The PDK used here is IHP SG13G2 with a modified .lib file: the timing, capacitance and power values were changed, while the .lef, .gds and wire RC files are unchanged. All results below are for the modified .lib, and differ from what the original PDK gives.

==> config.mk <==
export PLATFORM = ihp-sg13g2
export DESIGN_NAME = gpio_out_arbiter
export DESIGN_NICKNAME = d
export VERILOG_FILES = /design/src/rtl/gpio_arb_pkg.sv /design/src/rtl/gpio_rr_picker.sv /design/src/rtl/gpio_out_arbiter.sv
export SDC_FILE = /design/constraint.sdc
export NUM_CORES = 1
export LEC_CHECK = 0
export BUFFER_PORTS_ARGS = -buffer_cell sg13g2_buf_2
export CORE_MARGIN = 17
export CORE_UTILIZATION = 43
export CTS_BUF_LIST = sg13g2_buf_16
export CTS_CLUSTER_DIAMETER = 150
export DETAILED_ROUTE_END_ITERATION = 16
export LIB_FILES = /design/modified/sg13g2_stdcell_typ_1p20V_25C.lib
export PLACE_DENSITY = 0.74
export SLEW_MARGIN = 0
export SYNTH_ARGS = -nofsm -noshare
export SYNTH_HDL_FRONTEND = slang
export SYNTH_SLANG_ARGS = --single-unit
export TNS_END_PERCENT = 1
==> constraint.sdc <==
create_clock -name clk_i -period 1.6 [get_ports clk_i]
set_input_delay 0.08 -clock clk_i [delete_from_list [all_inputs] [get_ports clk_i]]
set_output_delay 0.08 -clock clk_i [all_outputs]
set_load 0.01 [all_outputs]
==> src/rtl/gpio_arb_pkg.sv <==
// Shared types and constants for the GPIO output arbiter.
package gpio_arb_pkg;

    typedef enum logic [1:0] {
        IDLE  = 2'd0,
        DRIVE = 2'd1,
        GAP   = 2'd2
    } gpio_arb_state_t;

    localparam logic [31:0] GPIO_ARB_IDLE_VALUE = '0;

    // Round-robin pointer advance; works for any requester count, not just powers of 2.
    function automatic int wrapInc(input int idx, input int n);
        return (idx + 1 >= n) ? 0 : idx + 1;
    endfunction

endpackage

==> src/rtl/gpio_rr_picker.sv <==
// Combinational round-robin picker: first valid requester at or above rrPtr_i, wrapping.
module gpio_rr_picker #(
    parameter int NUM_REQ = 4,
    parameter int ID_W    = 2
) (
    input  logic [NUM_REQ-1:0] valid_i,
    input  logic [ID_W-1:0]    rrPtr_i,
    output logic [NUM_REQ-1:0] grant_o,
    output logic [ID_W-1:0]    idx_o,
    output logic               anyValid_o
);

    logic [2*NUM_REQ-1:0] searchVec;
    logic                 found;

    // The lower copy is masked below the pointer; the upper copy supplies the wrapped tail.
    always_comb begin
        searchVec = {valid_i, valid_i};
        for (int i = 0; i < NUM_REQ; i++) begin
            if (i < int'(rrPtr_i)) begin
                searchVec[i] = 1'b0;
            end
        end
        found   = 1'b0;
        grant_o = '0;
        idx_o   = '0;
        for (int i = 0; i < 2*NUM_REQ; i++) begin
            if (!found && searchVec[i]) begin
                found                = 1'b1;
                idx_o                = ID_W'(i % NUM_REQ);
                grant_o[i % NUM_REQ] = 1'b1;
            end
        end
    end

    assign anyValid_o = |valid_i;

endmodule

==> src/rtl/gpio_out_arbiter.sv <==
// Round-robin arbiter sharing one GPIO output bus; each winner drives its value for its hold
// time, followed by a one-cycle turnaround.
module gpio_out_arbiter
    import gpio_arb_pkg::*;
#(
    parameter int               NUM_REQ    = 4,
    parameter int               WIDTH      = 32,
    parameter int               HOLD_W     = 8,
    parameter logic [WIDTH-1:0] IDLE_VALUE = WIDTH'(GPIO_ARB_IDLE_VALUE),
    localparam int              ID_W       = (NUM_REQ > 1) ? $clog2(NUM_REQ) : 1
) (
    input  logic                      clk_i,
    input  logic                      rst_i,
    input  logic [NUM_REQ-1:0]        req_valid_i,
    output logic [NUM_REQ-1:0]        req_ready_o,
    input  logic [NUM_REQ*WIDTH-1:0]  req_data_i,
    input  logic [NUM_REQ*HOLD_W-1:0] req_hold_i,
    output logic [WIDTH-1:0]          gpio_pin_o,
    output logic                      gpio_oe_o,
    output logic [ID_W-1:0]           grant_id_o,
    output logic                      busy_o,
    output logic                      done_o
);

    gpio_arb_state_t    state_q;
    logic [ID_W-1:0]    rrPtr_q;
    logic [ID_W-1:0]    rrPtr_d;
    logic [ID_W-1:0]    grantId_q;
    logic [HOLD_W-1:0]  cnt_q;
    logic [HOLD_W-1:0]  cnt_d;
    logic [WIDTH-1:0]   pin_q;
    logic               oe_q;
    logic               done_q;

    logic [NUM_REQ-1:0] pickOneHot;
    logic [ID_W-1:0]    pickIdx;
    logic               anyValid;
    logic [WIDTH-1:0]   dataSel;
    logic [HOLD_W-1:0]  holdSel;
    logic               handshake;

    gpio_rr_picker #(
        .NUM_REQ (NUM_REQ),
        .ID_W    (ID_W)
    ) u_picker (
        .valid_i    (req_valid_i),
        .rrPtr_i    (rrPtr_q),
        .grant_o    (pickOneHot),
        .idx_o      (pickIdx),
        .anyValid_o (anyValid)
    );

    assign dataSel     = req_data_i[int'(pickIdx)*WIDTH +: WIDTH];
    assign holdSel     = req_hold_i[int'(pickIdx)*HOLD_W +: HOLD_W];
    assign cnt_d       = (holdSel == '0) ? HOLD_W'(1) : holdSel;
    assign rrPtr_d     = ID_W'(wrapInc(int'(pickIdx), NUM_REQ));
    assign handshake   = (state_q == IDLE) && anyValid;
    assign req_ready_o = (state_q == IDLE) ? pickOneHot : '0;

    // done_q is raised one edge early so it coincides with the final drive cycle (cnt_q == 1).
    always_ff @(posedge clk_i or posedge rst_i) begin
        if (rst_i) begin
            state_q   <= IDLE;
            rrPtr_q   <= '0;
            grantId_q <= '0;
            cnt_q     <= '0;
            pin_q     <= IDLE_VALUE;
            oe_q      <= 1'b0;
            done_q    <= 1'b0;
        end else begin
            case (state_q)
                IDLE: begin
                    if (handshake) begin
                        state_q   <= DRIVE;
                        pin_q     <= dataSel;
                        oe_q      <= 1'b1;
                        cnt_q     <= cnt_d;
                        done_q    <= (cnt_d == HOLD_W'(1));
                        grantId_q <= pickIdx;
                        rrPtr_q   <= rrPtr_d;
                    end
                end
                DRIVE: begin
                    if (cnt_q == HOLD_W'(1)) begin
                        state_q <= GAP;
                        pin_q   <= IDLE_VALUE;
                        oe_q    <= 1'b0;
                        done_q  <= 1'b0;
                        cnt_q   <= '0;
                    end else begin
                        cnt_q  <= cnt_q - HOLD_W'(1);
                        done_q <= (cnt_q == HOLD_W'(2));
                    end
                end
                GAP: begin
                    state_q <= IDLE;
                end
                default: begin
                    state_q <= IDLE;
                end
            endcase
        end
    end

    assign gpio_pin_o = pin_q;
    assign gpio_oe_o  = oe_q;
    assign done_o     = done_q;
    assign grant_id_o = grantId_q;
    assign busy_o     = (state_q != IDLE);

    assert property (@(posedge clk_i) disable iff (rst_i) $onehot0(req_ready_o));
    assert property (@(posedge clk_i) disable iff (rst_i) gpio_oe_o |-> (state_q == DRIVE));
    assert property (@(posedge clk_i) disable iff (rst_i) done_o |-> gpio_oe_o);

endmodule

==> ihp-sg13g2_excerpts/config.mk <==
# Excerpt of ihp-sg13g2/config.mk
# A value set with ?= is a default, which the design's own settings replace.
export DONT_USE_CELLS += \
sg13g2_lgcp_1 \
sg13g2_sighold \
sg13g2_slgcp_1 \
sg13g2_dfrbp_2
export CORE_MARGIN ?= 17.5
export PLACE_DENSITY ?= 0.65
export MIN_ROUTING_LAYER    ?= Metal2
export MAX_ROUTING_LAYER    ?= Metal5
==> ihp-sg13g2_excerpts/tech.lef <==
# Excerpt of ihp-sg13g2/lef/sg13g2_tech.lef
LAYER Metal1
  TYPE ROUTING ;
  DIRECTION HORIZONTAL ;
  PITCH 0.42 ;
  WIDTH 0.16 ;
END Metal1
LAYER Metal2
  TYPE ROUTING ;
  DIRECTION VERTICAL ;
  PITCH 0.48 ;
  WIDTH 0.20 ;
END Metal2
LAYER Metal3
  TYPE ROUTING ;
  DIRECTION HORIZONTAL ;
  PITCH 0.42 ;
  WIDTH 0.20 ;
END Metal3
LAYER Metal4
  TYPE ROUTING ;
  DIRECTION VERTICAL ;
  PITCH 0.48 ;
  WIDTH 0.20 ;
END Metal4
LAYER Metal5
  TYPE ROUTING ;
  DIRECTION HORIZONTAL ;
  PITCH 0.42 ;
  WIDTH 0.20 ;
END Metal5
# Excerpt of ihp-sg13g2/lef/sg13g2_stdcell.lef
SITE CoreSite
  CLASS CORE ;
  SIZE 0.48 BY 3.78 ;
END CoreSite
==> ihp-sg13g2_excerpts/setRC.tcl <==
# Excerpt of ihp-sg13g2/setRC.tcl
# Resistance in kohm and capacitance in pF, per um of wire. Final timing uses extracted values instead.
set_layer_rc -layer Metal2 -resistance 2.53519E-03 -capacitance 1.69121E-04
set_layer_rc -layer Metal3 -resistance 1.54329E-03 -capacitance 1.82832E-04
set_layer_rc -layer Metal4 -resistance 6.31424E-04 -capacitance 1.66454E-04
set_layer_rc -layer Metal5 -resistance 6.84051E-04 -capacitance 8.57431E-05
set_wire_rc -signal -resistance 2.07259E-03 -capacitance 1.73072E-04
set_wire_rc -clock -resistance 2.48603E-03 -capacitance 1.44812E-04
==> ihp-sg13g2_excerpts/modified/cells.lib <==
/* Modified .lib (not the original IHP SG13G2 values) */
/* Excerpt of the modified library that the flow read. Cells: for some kinds of gate, the type with
   the most total area after synthesis (run 1). It also covers part of the worst setup path after
   layout (run 1). Delay tables are given for some arcs of that path, cut to the rows and columns
   near its slews and loads. Of an arc's conditions, only those that set its delay on the path are
   kept. The other tables are samples, cut to their first index points. Other cells, attributes and
   tables are omitted. */
/* /design/modified/sg13g2_stdcell_typ_1p20V_25C.lib (modified) */
library (sg13g2_stdcell_typ_1p20V_25C) {
  delay_model : table_lookup;
  capacitive_load_unit (1,pf);
  leakage_power_unit : "1pW";
  time_unit : "1ns";
  voltage_unit : "1V";
  input_threshold_pct_fall : 50;
  input_threshold_pct_rise : 50;
  nom_voltage : 1.2;
  output_threshold_pct_fall : 50;
  output_threshold_pct_rise : 50;
  slew_lower_threshold_pct_fall : 20;
  slew_lower_threshold_pct_rise : 20;
  slew_upper_threshold_pct_fall : 80;
  slew_upper_threshold_pct_rise : 80;
  power_lut_template (POWER_7x7ds1) {
    variable_1 : input_transition_time;
    variable_2 : total_output_net_capacitance;
  }
  lu_table_template (TIMING_DELAY_7x7ds1) {
    variable_1 : input_net_transition;
    variable_2 : total_output_net_capacitance;
  }
  power_lut_template (passive_POWER_7x1ds1) {
    variable_1 : input_transition_time;
  }
  cell (sg13g2_a21o_1) {
    area : 12.7008;
    cell_leakage_power : 74.3991;
    pin (X) {
      direction : "output";
      function : "((A1*A2)+B1)";
    }
    pin (A1) {
      direction : "input";
      capacitance : 0.00298934;
    }
    pin (A2) {
      direction : "input";
      capacitance : 0.00308807;
    }
    pin (B1) {
      direction : "input";
      capacitance : 0.00289479;
    }
  }
  cell (sg13g2_a221oi_1) {
    area : 14.5152;
    pin (Y) {
      direction : "output";
      function : "!((A1*A2)+(B1*B2)+C1)";
      timing () {
        related_pin : "A2";
        timing_sense : negative_unate;
        timing_type : combinational;
        when : "(A1 * B1 * !B2 * !C1)";
        cell_rise (TIMING_DELAY_7x7ds1) {
          index_1 ("0.0186, 0.0966, 0.174");
          index_2 ("0.001, 0.0234, 0.039");
          values ( \
            "0.149462, 0.401032, 0.573941", \
            "0.187599, 0.440752, 0.613922", \
            "0.213507, 0.47026, 0.643706" \
          );
        }
      }
      timing () {
        related_pin : "B1";
        timing_sense : negative_unate;
        timing_type : combinational;
        when : "(A1 * !A2 * B2 * !C1)";
        cell_rise (TIMING_DELAY_7x7ds1) {
          index_1 ("0.0186, 0.0966");
          index_2 ("0.001, 0.0234, 0.039");
          values ( \
            "0.120249, 0.373252, 0.546572", \
            "0.153852, 0.410697, 0.584769" \
          );
        }
      }
    }
    pin (A1) {
      direction : "input";
      capacitance : 0.00326321;
    }
    pin (A2) {
      direction : "input";
      capacitance : 0.00330272;
    }
    pin (B1) {
      direction : "input";
      capacitance : 0.00321698;
    }
    pin (B2) {
      direction : "input";
      capacitance : 0.00332265;
    }
    pin (C1) {
      direction : "input";
      capacitance : 0.00314149;
    }
  }
  cell (sg13g2_and2_1) {
    area : 9.072;
    cell_leakage_power : 72.9333;
    pin (X) {
      direction : "output";
      function : "(A*B)";
      timing () {
        related_pin : "A";
        timing_sense : positive_unate;
        timing_type : combinational;
        cell_rise (TIMING_DELAY_7x7ds1) {
          index_1 ("0.0186, 0.0966");
          index_2 ("0.001, 0.0234");
          values ( \
            "0.08022, 0.163449", \
            "0.11917, 0.203576" \
          );
        }
      }
    }
    pin (A) {
      direction : "input";
      capacitance : 0.00264426;
    }
    pin (B) {
      direction : "input";
      capacitance : 0.00263756;
    }
  }
  cell (sg13g2_buf_1) {
    area : 7.2576;
    cell_leakage_power : 39.7141;
    pin (X) {
      direction : "output";
      function : "A";
      timing () {
        related_pin : "A";
        timing_sense : positive_unate;
        timing_type : combinational;
        cell_rise (TIMING_DELAY_7x7ds1) {
          index_1 ("0.0186, 0.0966");
          index_2 ("0.001, 0.0234");
          values ( \
            "0.0462218, 0.107243", \
            "0.0771661, 0.138782" \
          );
        }
      }
    }
    pin (A) {
      direction : "input";
      capacitance : 0.00237656;
    }
  }
  cell (sg13g2_dfrbpq_1) {
    area : 48.9888;
    cell_leakage_power : 183.786;
    pin (Q) {
      direction : "output";
      function : "IQ";
    }
    pin (CLK) {
      direction : "input";
      capacitance : 0.00279738;
      internal_power () {
        rise_power (passive_POWER_7x1ds1) {
          index_1 ("0.0186, 0.0966");
          values ( \
            "0.00916884, 0.00884821" \
          );
        }
      }
    }
    pin (D) {
      direction : "input";
      capacitance : 0.00143382;
    }
    pin (RESET_B) {
      direction : "input";
      capacitance : 0.00513753;
    }
    ff (IQ,IQN) {
      clear : "RESET_B'";
      clocked_on : "CLK";
      next_state : "D";
    }
  }
  cell (sg13g2_dfrbpq_2) {
    area : 50.8032;
    pin (Q) {
      direction : "output";
      function : "IQ";
      timing () {
        related_pin : "CLK";
        timing_sense : non_unate;
        timing_type : rising_edge;
        cell_rise (TIMING_DELAY_7x7ds1) {
          index_1 ("0.0186, 0.0966");
          index_2 ("0.001, 0.0468, 0.078");
          values ( \
            "0.224422, 0.320588, 0.378957", \
            "0.274738, 0.370892, 0.429217" \
          );
        }
      }
    }
    pin (CLK) {
      direction : "input";
      capacitance : 0.00280685;
    }
    pin (D) {
      direction : "input";
      capacitance : 0.00143751;
    }
    pin (RESET_B) {
      direction : "input";
      capacitance : 0.00518203;
    }
    ff (IQ,IQN) {
      clear : "RESET_B'";
      clocked_on : "CLK";
      next_state : "D";
    }
  }
  cell (sg13g2_inv_1) {
    area : 5.4432;
    cell_leakage_power : 46.6224;
    pin (Y) {
      direction : "output";
      function : "!(A)";
      timing () {
        related_pin : "A";
        timing_sense : negative_unate;
        timing_type : combinational;
        cell_rise (TIMING_DELAY_7x7ds1) {
          index_1 ("0.0186, 0.0966");
          index_2 ("0.001, 0.0234, 0.039");
          values ( \
            "0.0178913, 0.0738603, 0.111479", \
            "0.0346551, 0.11082, 0.149938" \
          );
        }
      }
    }
    pin (A) {
      direction : "input";
      capacitance : 0.00372769;
    }
  }
  cell (sg13g2_mux2_1) {
    area : 18.144;
    cell_leakage_power : 128.096;
    pin (X) {
      direction : "output";
      function : "(!S*A0)+(S*A1)";
      timing () {
        related_pin : "A0";
        timing_sense : positive_unate;
        timing_type : combinational;
        cell_rise (TIMING_DELAY_7x7ds1) {
          index_1 ("0.0186, 0.0966, 0.174");
          index_2 ("0.001, 0.0234");
          values ( \
            "0.0832059, 0.157582", \
            "0.120608, 0.195335", \
            "0.14606, 0.221728" \
          );
        }
      }
      internal_power () {
        related_pin : "S";
        rise_power (POWER_7x7ds1) {
          index_1 ("0.0186, 0.0966, 0.174");
          index_2 ("0.001, 0.0234");
          values ( \
            "0.00835063, 0.00870078", \
            "0.0082666, 0.00859899", \
            "0.00823789, 0.00850515" \
          );
        }
      }
    }
    pin (A0) {
      direction : "input";
      capacitance : 0.00289177;
    }
    pin (A1) {
      direction : "input";
      capacitance : 0.00299999;
    }
    pin (S) {
      direction : "input";
      capacitance : 0.00525232;
    }
  }
  cell (sg13g2_nand2_1) {
    area : 7.2576;
    cell_leakage_power : 40.6228;
    pin (Y) {
      direction : "output";
      function : "!(A*B)";
    }
    pin (A) {
      direction : "input";
      capacitance : 0.00412688;
    }
    pin (B) {
      direction : "input";
      capacitance : 0.00425871;
    }
  }
  cell (sg13g2_nand2b_2) {
    area : 14.5152;
    pin (Y) {
      direction : "output";
      function : "!(!A_N*B)";
      timing () {
        related_pin : "A_N";
        timing_sense : positive_unate;
        timing_type : combinational;
        cell_rise (TIMING_DELAY_7x7ds1) {
          index_1 ("0.0186, 0.0966");
          index_2 ("0.001, 0.0468, 0.078");
          values ( \
            "0.0916655, 0.183911, 0.242688", \
            "0.144874, 0.237967, 0.296775" \
          );
        }
      }
    }
    pin (A_N) {
      direction : "input";
      capacitance : 0.00314554;
    }
    pin (B) {
      direction : "input";
      capacitance : 0.00803039;
    }
  }
  cell (sg13g2_nor2_1) {
    area : 7.2576;
    cell_leakage_power : 58.8757;
    pin (Y) {
      direction : "output";
      function : "!(A+B)";
      timing () {
        related_pin : "A";
        timing_sense : negative_unate;
        timing_type : combinational;
        cell_rise (TIMING_DELAY_7x7ds1) {
          index_1 ("0.0186, 0.0966, 0.174");
          index_2 ("0.001, 0.0234, 0.039");
          values ( \
            "0.0453037, 0.18675, 0.283712", \
            "0.0708594, 0.220363, 0.317651", \
            "0.0847454, 0.249692, 0.34822" \
          );
        }
      }
      internal_power () {
        related_pin : "B";
        rise_power (POWER_7x7ds1) {
          index_1 ("0.0186, 0.0966");
          index_2 ("0.001, 0.0234, 0.039");
          values ( \
            "0.00139557, 0.0016566, 0.00165816", \
            "0.00134345, 0.00149835, 0.00152054" \
          );
        }
      }
    }
    pin (A) {
      direction : "input";
      capacitance : 0.0040137;
    }
    pin (B) {
      direction : "input";
      capacitance : 0.00385316;
    }
  }
  cell (sg13g2_o21ai_1) {
    area : 9.072;
    cell_leakage_power : 62.0536;
    pin (Y) {
      direction : "output";
      function : "!((A1+A2)*B1)";
      timing () {
        related_pin : "A2";
        timing_sense : negative_unate;
        timing_type : combinational;
        cell_fall (TIMING_DELAY_7x7ds1) {
          index_1 ("0.0186, 0.0966");
          index_2 ("0.001, 0.0234");
          values ( \
            "0.0397156, 0.13501", \
            "0.0631913, 0.170428" \
          );
        }
      }
    }
    pin (A1) {
      direction : "input";
      capacitance : 0.00384357;
    }
    pin (A2) {
      direction : "input";
      capacitance : 0.00380828;
    }
    pin (B1) {
      direction : "input";
      capacitance : 0.00365898;
    }
  }
  cell (sg13g2_or2_1) {
    area : 9.072;
    cell_leakage_power : 42.5112;
    pin (X) {
      direction : "output";
      function : "(A+B)";
    }
    pin (A) {
      direction : "input";
      capacitance : 0.00283906;
    }
    pin (B) {
      direction : "input";
      capacitance : 0.00264169;
    }
  }
  cell (sg13g2_or4_1) {
    area : 14.5152;
    pin (X) {
      direction : "output";
      function : "(A+B+C+D)";
      timing () {
        related_pin : "A";
        timing_sense : positive_unate;
        timing_type : combinational;
        cell_rise (TIMING_DELAY_7x7ds1) {
          index_1 ("0.174, 0.3294");
          index_2 ("0.001, 0.0234");
          values ( \
            "0.182519, 0.274459", \
            "0.24, 0.33521" \
          );
        }
      }
    }
    pin (A) {
      direction : "input";
      capacitance : 0.00297603;
    }
    pin (B) {
      direction : "input";
      capacitance : 0.00287172;
    }
    pin (C) {
      direction : "input";
      capacitance : 0.00283405;
    }
    pin (D) {
      direction : "input";
      capacitance : 0.00273963;
    }
  }
}
The following results are with the modified .lib, not the original.
* Cells and area after synthesis (run 1), for the excerpt's cell types
Instances and area:
- dfrbpq_1 | count 48, area 2351.5 um^2
- nor2_1 | count 115, area 834.6 um^2
- mux2_1 | count 35, area 635.0 um^2
- a21o_1 | count 37, area 469.9 um^2
- o21ai_1 | count 28, area 254.0 um^2
- a221oi_1 | count 10, area 145.2 um^2
- buf_1 | count 19, area 137.9 um^2
- nand2_1 | count 11, area 79.8 um^2
- inv_1 | count 14, area 76.2 um^2
- and2_1 | count 5, area 45.4 um^2
- or2_1 | count 3, area 27.2 um^2
- or4_1 | count 1, area 14.5 um^2
- other types (17) | count 107, area 1182.6 um^2
- all cells | count 433, area 6253.9 um^2

* Cell delays on the worst setup path of the routed design (run 1)
With extracted wires. A load is pins plus wire; the timer also models wire resistance, so a delay can differ from the table's value at that load.
Launch: kind reg2reg, launch clock arrival 0.1498 ns
Arcs:
- dfrbpq_2 | pins CLK -> Q, transitions rise -> rise, input wire delay 0.0000 ns, input transition 0.0222 ns, fanout 6, output load 0.0292 pF, arc delay 0.2859 ns, arrival at the output 0.4357 ns
- nand2b_2 | pins A_N -> Y, transitions rise -> rise, input wire delay 0.0002 ns, input transition 0.0943 ns, fanout 2, output load 0.0114 pF, arc delay 0.1643 ns, arrival at the output 0.6002 ns
- o21ai_1 | pins B1 -> Y, transitions rise -> fall, input wire delay 0.0002 ns, input transition 0.0565 ns, fanout 1, output load 0.0051 pF, arc delay 0.0602 ns, arrival at the output 0.6606 ns
- a221oi_1 | pins B1 -> Y, transitions fall -> rise, input wire delay 0.0000 ns, input transition 0.0536 ns, fanout 2, output load 0.0084 pF, arc delay 0.2197 ns, arrival at the output 0.8803 ns
- buf_2 | pins A -> X, transitions rise -> rise, input wire delay 0.0001 ns, input transition 0.2126 ns, fanout 8, output load 0.0338 pF, arc delay 0.1662 ns, arrival at the output 1.0466 ns
- buf_1 | pins A -> X, transitions rise -> rise, input wire delay 0.0010 ns, input transition 0.0763 ns, fanout 1, output load 0.0055 pF, arc delay 0.0814 ns, arrival at the output 1.1290 ns
- a22oi_1 | pins B1 -> Y, transitions rise -> fall, input wire delay 0.0001 ns, input transition 0.0311 ns, fanout 1, output load 0.0046 pF, arc delay 0.0741 ns, arrival at the output 1.2031 ns
- a221oi_1 | pins A2 -> Y, transitions fall -> rise, input wire delay 0.0000 ns, input transition 0.0683 ns, fanout 2, output load 0.0110 pF, arc delay 0.2864 ns, arrival at the output 1.4896 ns
- or4_1 | pins A -> X, transitions rise -> rise, input wire delay 0.0001 ns, input transition 0.2500 ns, fanout 2, output load 0.0102 pF, arc delay 0.2489 ns, arrival at the output 1.7386 ns
- o21ai_1 | pins A2 -> Y, transitions rise -> fall, input wire delay 0.0000 ns, input transition 0.0741 ns, fanout 1, output load 0.0047 pF, arc delay 0.0736 ns, arrival at the output 1.8122 ns
End of the path: arrival 1.8123 ns, required time 1.5811 ns, slack -0.2312 ns

The following results are with the modified .lib, not the original.
==> results.md, run 1 <==
* Outcome: finished with violations
* Failing checks: negative setup slack
* Cells along the critical path: nand2b_2 -> o21ai_1 -> a221oi_1 -> buf_2 -> buf_1 -> a22oi_1 -> a221oi_1 -> or4_1 -> o21ai_1
* CP peak stage delay at 290 ps
* Dpl hpwl at 16.7 mm
* Post-synth top area cell: dfrbpq_1
* # fillers at 739
* Synthesized instance count at 433
* Yosys warning total at 1
* Routed WL at 19.9 mm
* Crit path DAT at 1810 ps
* IO Port Bufs at 206
* Die area at 23,900 um^2
* # Taps at 0
* DR vias at 4,193
* TritonCTS clock tree: built
* Syn nets at 599
* Worst Hold Depth at 4
* Syn Area/Cell at 14.4 um^2
* Netlist cell types at 29
* I/O pin total at 207
* # hold bufs at CTS at 0
* Vias per cell at 5.78
* Clock slew at reported path FFs at 20 ps
* First-pass iteration count of the detailed router at 4
* Initial antenna violation count at 0
* Hold Fails Final Rpt at 0
* Final Critical Period at 1830 ps
* FF-to-FF path depth at 9
* Hold crit path type: primary input to flop
* Syn Std Cell Area at 6250 um^2
* Kind of critical path: flop to flop
* Initial Util at 44.5%
* Global-route wire length before repair at 29.6 mm
* Clk Latency, worst-skew pair at 150 ps
* Root buffer cell: buf_16
* Nets at 887
* Num CTS Buffers at 9
* Slew Viols, Final at 0
* Final setup skew at 2.71 ps
* Proportion of synthesized chip area in sequential cells at 37.6%
* Final setup viols at 40
* Slew @ Worst Pin at 294 ps
* Post-synthesis register bit count at 48
* GRT overflow at 0
* Max-Cap Viols at 0
* CP Data Required Time at 1580 ps
* Max-fanout violation count at 0
* Final total power at 7.11 mW
* Remaining DRCs at 0
* Fraction of layout instances using a drive strength above 1 at 39.1%
* Top post-synthesis cells by area: dfrbpq_1 (38%), nor2_1 (13%), mux2_1 (10%)
* Max Root-Sink Buffers at 2
* Critical path depth at 9
* Pin count of the biggest net entering global routing at 9
* Worst slew margin at 88.3%
* Total track usage at 10.9%
* Standard-cell rows at 31
* Share of the synthesized area in the top cell type at 37.6%
* Setup TNS at -3770 ps
* Setup repair after global routing missed its margin: yes
* ANT cells at 0
* Post-synth top flop: dfrbpq_1
* Area grow syn2layout at 49.6%
* Placer Congestion at 0.582
* WL per Instance at 27.4 um
* Startpoint Class: flop
* CP max stage cell: dfrbpq_2
* Sink Count at 48
* Cell family with most CP delay: compound AO/OA/AOI/OAI gates
* Top-count cell post-synth: nor2_1
* Tcrit/Tclk final at 114%
* Pwr Density at 760 nW/um^2
* ANT nets after route at 0
* H-tree Lvls at 3
* CP bufs+invs at 2
* Synth top cells by count: nor2_1 (115), dfrbpq_1 (48), a21o_1 (37), nor4_1 (37), mux2_1 (35)
* DP Area at 8670 um^2
* Worst vdd ir at 12,600 uV
* DR iter-0 viols at 282
* Final Instance Area at 9360 um^2
* Vias in the first global route at 4,248
* Core ar. at 14,100 um^2
* P_leak at 142 nW
* Max Clock Freq at 0.546 GHz
* Crit-path max FO at 8
* CP Capture Type: flop
* Post-route setup slack at -231 ps
* Die W at 155 um
* Die Height at 155 um
[sequential cells by signal, summed over array words and instances (netlist names)]
register	cells
cnt_q	8
gpio_pin_o	32
gpio_oe_o	1
done_o	1
state_q	2
rrPtr_q	2
grant_id_o	2
[layout make-up]
| cell class | count | area, um^2 | share of cell area (%) |
|---|---|---|---|
| Multi-Input combinational cell | 334 | 3530 | 37.8 |
| Timing Repair Buffer | 313 | 2940 | 31.4 |
| Sequential cell | 48 | 2360 | 25.2 |
| Clock buffer | 9 | 408 | 4.36 |
| Inverter | 15 | 83.5 | 0.892 |
| Clock inverter | 7 | 38.1 | 0.407 |
[worst reg2reg max path: cells and delay by family, from the launching register on]
kind / cells / stage delay (ps)
and+or+nand+nor: 2 / 410
AOI/OAI and AO/OA: 5 / 710
DFF: 1 / 290
buffers and inverters: 2 / 250
[kinds of logic after synthesis]
group           share of synthesized area (%)
simple gates                             26.9
mux                                      10.2
flops                                    37.6
buf+inv                                  7.89
compound gates                           17.5
[metrics by stage]
stage                     setup WS, ps  hold slack, ps  util (%)  std cells
final                             -231             249      66.6        726
after CTS                         -140             238      65.8        724
after floorplan                  -10.8             314         -        433
after detailed placement          -202             375      61.7        701
after global placement           -99.6             373      61.7        701
after global routing              -320             244      66.6        726
[placed cells by master (no fill, tap or decap)]
master | netlist | layout
a22oi_1 | 9 | 9
inv_1 | 14 | 21
dfrbpq_2 | 0 | 2
nor3_1 | 6 | 6
nor2_1 | 115 | 105
nand2_2 | 1 | 3
or3_1 | 1 | 1
nor4_2 | 0 | 6
or2_2 | 1 | 1
nor2_2 | 1 | 11
a21oi_1 | 14 | 12
buf_1 | 19 | 65
nor2b_1 | 3 | 3
dfrbpq_1 | 48 | 46
buf_8 | 3 | 11
or4_1 | 1 | 1
or2_1 | 3 | 3
and2_1 | 5 | 5
buf_2 | 6 | 232
nand3_1 | 7 | 7
nor4_1 | 37 | 31
nand2_1 | 11 | 9
and3_1 | 1 | 1
nand2b_1 | 8 | 7
nand2b_2 | 0 | 1
a21oi_2 | 0 | 2
o21ai_1 | 28 | 28
a21o_1 | 37 | 37
mux2_1 | 35 | 35
buf_16 | 1 | 10
a221oi_1 | 10 | 10
buf_4 | 7 | 4
inv_2 | 1 | 1
[power breakdown]
group,internal (mW),switching (mW),total [mW]
Sequential,2.06,0.233,2.29
Clock,0.925,0.395,1.32
Combinational,1.67,1.83,3.50
Total,4.66,2.46,7.11
[final timing paths]
| kind | from | slack, ps | endpoint |
|---|---|---|---|
| min | req_data_i[104] | 250 | gpio_pin_o[8] |
| min in group asynchronous | rst_i | 290 | gpio_pin_o[9] |
| min reg2reg | grant_id_o[0] | 400 | grant_id_o[0] |
| max in group asynchronous | rst_i | 790 | gpio_pin_o[26] |
| max | rrPtr_q[1] | -230 | done_o |
| max reg2reg | rrPtr_q[1] | -230 | done_o |
[timing repair]
item	CTS	global route
setup buffers	7	2
pin swaps	16	11
endpoints found under the setup margin	43	44
gates cloned	0	0
gates resized for setup	17	15
[per-layer routing]
metal	vias up	share of wire [%]	global-route usage (%)	wire [um]
Metal1	2148	-	-	-
Metal2	1928	52	27.1	10300
Metal3	115	46	17.4	9110
Metal4	2	2.2	0.0382	428
Metal5	-	0.27	0.104	54
Power figures use the tool's default switching activity.
==> inputs of run 2 (changes only) <==
Settings changed: CORE_UTILIZATION 43 to 52, PLACE_DENSITY 0.74 to 0.85.
Clock period 1.6 ns to 2.4 ns, I/O delays scaled along.
The following results are with the modified .lib, not the original.
==> run 2 against run 1 <==
Compared with the run above: the run now ends clean; critical path type unchanged; hold slack gained 33 ps; utilization grew 7.3 points; clock skew is essentially flat; total power shrank 39%; first-iteration DRC count grew 1.4%; flip-flop and latch count is the same; via count shrank 1.7%.
==> results.md, run 2 (same netlist as run 1, synthesis figures left out) <==
* GRT overflow at 0
* Pwr Density at 510 nW/um^2
* Num CTS Buffers at 9
* Most common cell after layout, fill and taps aside: buf_2
* First-pass iteration count of the detailed router at 4
* Worst slack, placed at 257 ps
* Nets at 831
* ANT nets after route at 0
* Fraction of layout instances using a drive strength above 1 at 33.8%
* Hold_ws at 283 ps
* DR vias at 4,120
* Area grow syn2layout at 36.2%
* Setup repair after global routing missed its margin: no
* IO Port Bufs at 206
* I/O pin total at 207
* WL Metal2 at 9.99 mm
* WL per Instance at 28.7 um
* Die area at 20,600 um^2
* Worst vdd ir at 5330 uV
* Routed WL at 19.1 mm
* Reg2reg start: rrPtr_q[1]
* TritonCTS clock tree: built
* DR iter-0 viols at 286
* Final Critical Period at 2200 ps
* Final setup skew at 2.72 ps
* Initial antenna violation count at 0
* Metal4 wire length at 906 um
* Die Height at 144 um
* Vias per cell at 6.21
* Clk Latency, worst-skew pair at 150 ps
* Area of the multi-input gates at 3410 um^2
* Vias in the first global route at 4,128
* Core ar. at 11,500 um^2
* Global-route wire length before repair at 28.4 mm
* Crit path DAT at 2190 ps
* Max Root-Sink Buffers at 2
* Kind of critical path: flop to flop
* CP max stage cell: dfrbpq_1
* Post-route setup slack at 199 ps
* Cell repeated most along the worst path: buf_1
* Tcrit/Tclk final at 91.7%
* Standard-cell rows at 28
* Setup TNS at 0 ps
* Initial Util at 54.2%
* # Taps at 0
* ANT cells at 0
* Cts repair resizes at 0
* Max reg flops at 32
* CP bufs+invs at 5
* CP Data Required Time at 2390 ps
* Startpoint Class: flop
* CP Capture Type: flop
* Crit. Startpoint: rrPtr_q[1]
* Post-CTS setup-driven buffer insertion count at 0
* Slew Viols, Final at 0
* Slew @ Worst Pin at 573 ps
* P_leak at 99.8 nW
* Max-fanout violation count at 0
* Inst Count DP at 654
* Crit-path max FO at 8
* Hold Fails Final Rpt at 0
* Placer Congestion at 0.588
* Dpl hpwl at 16.0 mm
* Root buffer cell: buf_16
* Routed length on Metal3 at 8.16 mm
* Pin count of the biggest net entering global routing at 9
* Hold crit path type: primary input to async pin
* H-tree Lvls at 3
* Clock slew at reported path FFs at 20 ps
* Worst slew margin at 77.1%
* Remaining DRCs at 0
* Die W at 144 um
* Outcome: completed
* # fillers at 546
* Max Clock Freq at 0.454 GHz
* Cell Count, Final, Fillers Out at 663
* Cell family with most CP delay: buffers and inverters
* Reg area at 2350 um^2
* # hold bufs at CTS at 0
* Cells along the critical path: buf_1 -> o21ai_1 -> a221oi_1 -> buf_1 -> buf_1 -> buf_1 -> buf_1 -> nor2_1 -> nor4_1 -> a21o_1
* Max-Cap Viols at 0
* Total track usage at 12.3%
* CP peak stage delay at 330 ps
* Sink Count at 48
* Final setup viols at 0
* Leading cell types in the layout, fill and taps excluded: buf_2 (208), nor2_1 (115), dfrbpq_1 (48), buf_1 (46)
==> run 2: cell types whose count changed in the layout (fill, tap and decap cells not counted), sizes merged <==
cell / before / now
inv: 22 / 15
buf: 322 / 266
==> run 2: per-layer routing <==
| metal | up-vias | global-route usage, % | share of wire (%) |
|---|---|---|---|
| Metal5 | - | 0 | 0 |
| Metal4 | 0 | 0.158 | 4.8 |
| Metal3 | 181 | 18.7 | 43 |
| Metal2 | 1908 | 31.8 | 52 |
| Metal1 | 2031 | - | - |
==> run 2: final timing paths <==
| kind | to | slack (ps) | depth (start not counted) |
|---|---|---|---|
| min in group clk_i | gpio_pin_o[5] | 290 | 4 |
| hold / removal | gpio_pin_o[5] | 280 | 2 |
| max in group asynchronous | cnt_q[5] | 1390 | 5 |
| setup / recovery | gpio_pin_o[19] | 200 | 10 |
| hold reg to reg | grant_id_o[0] | 390 | 2 |
| setup reg to reg | gpio_pin_o[19] | 200 | 10 |
==> run 2: where the power goes <==
| part | switching, mW | internal (mW) | total (mW) |
|---|---|---|---|
| Combinational | 1.12 | 0.842 | 1.96 |
| Sequential | 0.161 | 1.37 | 1.53 |
| Clock | 0.245 | 0.610 | 0.855 |
==> run 2: area by class of cell <==
type                       instances  share of cell area (%)
clock buffer                       9                    4.79
sequential                        48                    27.6
timing repair buffer             257                    26.6
multi-input combinational        334                    40.0
inverter                          15                   0.980
==> run 2: metrics by stage <==
stage | power (mW) | utilization [%] | cell area (um^2)
detailed placement | 3.46 | 70.3 | 8110
global placement | 3.38 | 70.3 | 8110
global route | 4.60 | 73.9 | 8520
floorplan | 2.77 | - | 6250
CTS | 4.33 | 73.9 | 8520
finish | 4.34 | 73.9 | 8520
==> inputs of run 3 (changes only) <==
Settings changed: CORE_MARGIN 17 to unset.
The following results are with the modified .lib, not the original.
==> run 3 against run 2 <==
Compared with the run above: critical path depth shrank 2; largest power group unchanged; utilization grew 0.094 points; flip-flop and latch count is the same; setup slack gained 64 ps; via count grew 0.19%; largest cell class unchanged; clock skew grew 2.8 ps; critical endpoint is now done_o.
==> results.md, run 3 (same netlist as run 1, synthesis figures left out) <==
* Vias in the first global route at 4,239
* Hold crit path type: primary input to async pin
* # hold bufs at CTS at 0
* Post-CTS setup-driven buffer insertion count at 0
* Initial Util at 54.2%
* Setup TNS at 0 ps
* P_leak at 100 nW
* Setup repair after global routing missed its margin: no
* End of the critical path: done_o
* Worst vdd ir at 9430 uV
* DR vias at 4,128
* Vias per cell at 6.21
* Area grow syn2layout at 36.4%
* # Taps at 0
* WL per Instance at 29.0 um
* Standard-cell rows at 28
* Total track usage at 12.1%
* Reg area at 2350 um^2
* Die area at 20,900 um^2
* Clk Latency, worst-skew pair at 150 ps
* Slew Viols, Final at 0
* H-tree Lvls at 3
* Slew @ Worst Pin at 503 ps
* CP Data Required Time at 2390 ps
* Remaining DRCs at 0
* DR iter-0 viols at 271
* Hold Fails Final Rpt at 0
* Cells along the critical path: nand2b_1 -> o21ai_1 -> a221oi_1 -> buf_2 -> a22oi_1 -> a221oi_1 -> or4_1 -> o21ai_1
* Crit-path max FO at 8
* CP max stage cell: a221oi_1
* Kind of critical path: flop to flop
* Startpoint Class: flop
* Tcrit/Tclk final at 89.0%
* Final setup viols at 0
* # fillers at 545
* Worst slew margin at 79.9%
* Pwr Density at 511 nW/um^2
* Initial antenna violation count at 0
* Placer Congestion at 0.612
* Sink Count at 48
* I/O pin total at 207
* Die Height at 145 um
* Nets at 833
* Final setup skew at 5.48 ps
* Max-Cap Viols at 0
* Root buffer cell: buf_16
* TritonCTS clock tree: built
* IO Port Bufs at 206
* CP Capture Type: flop
* Fraction of layout instances using a drive strength above 1 at 34.3%
* Dpl hpwl at 16.2 mm
* Max-fanout violation count at 0
* Max Clock Freq at 0.468 GHz
* ANT cells at 0
* Num CTS Buffers at 9
* Area of the multi-input gates at 3410 um^2
* Reg2reg start: rrPtr_q[1]
* Die W at 145 um
* FF-to-FF path depth at 8
* Final total power at 4.35 mW
* Pin count of the biggest net entering global routing at 9
* Max reg flops at 32
* Leading cell types in the layout, fill and taps excluded: buf_2 (214), nor2_1 (115), dfrbpq_1 (48), buf_1 (44)
* Most common cell after layout, fill and taps aside: buf_2
* GRT overflow at 0
* Reg2Reg Capture Point: done_o
* Final Critical Period at 2140 ps
* CP peak stage delay at 440 ps
* Crit. Startpoint: rrPtr_q[1]
* Outcome: completed
* First-pass iteration count of the detailed router at 4
* ANT nets after route at 0
* Crit path DAT at 2120 ps
* Max Root-Sink Buffers at 2
* Routed WL at 19.3 mm
* Reg2Reg Setup Slack at 260 ps
* Global-route wire length before repair at 29.1 mm
* Cts repair resizes at 0
* Clock slew at reported path FFs at 20 ps
* Core ar. at 11,500 um^2
==> run 3: metal layers <==
layer / GRT usage, % / part of all wire [%] / vias to the layer above / routed length [um]
Metal5: 0.117 / 0.27 / - / 53
Metal2: 31.1 / 53 / 1955 / 10200
Metal3: 18.7 / 44 / 139 / 8420
Metal1: - / - / 2028 / -
Metal4: 0.240 / 3.6 / 6 / 690
==> run 3: critical path, delay by kind of cell, from the launching register on <==
family | cells | cell delay [ps]
buffers and inverters | 1 | 230
flip-flops | 1 | 310
AND/OR/NAND/NOR | 2 | 430
AO/OA/AOI/OAI | 5 | 1010
==> run 3: metrics by stage <==
stage	area, um^2	instances	hold WS [ps]	utilization [%]	worst slack, ps
floorplan	6250	433	354	-	749
global placement	8120	656	375	70.4	432
detailed placement	8120	656	380	70.4	257
CTS	8530	665	262	73.9	264
global route	8530	665	254	73.9	64.3
finish	8530	665	275	73.9	264
==> run 3: worst min-delay path by stage <==
stage	from	end	slack (ps)
after floorplan	gpio_oe_o	gpio_oe_o	350
after global placement	grant_id_o[1]	grant_id_o[1]	370
after detailed placement	grant_id_o[1]	grant_id_o[1]	380
after CTS	rst_i	gpio_pin_o[1]	260
after global routing	rst_i	gpio_pin_o[1]	250
final	rst_i	gpio_pin_o[1]	270
==> run 3: area by class of cell <==
| type | count | area share, % |
|---|---|---|
| clock buffers | 9 | 4.79 |
| inverters | 15 | 0.979 |
| repair buffers | 259 | 26.7 |
| flip-flops and latches | 48 | 27.6 |
| multi-input cells | 334 | 40.0 |
==> run 3: report_power, final <==
part           switching, mW  internal [mW]
logic                   1.12          0.841
registers              0.165           1.37
clock network          0.243          0.610
total                   1.53           2.82
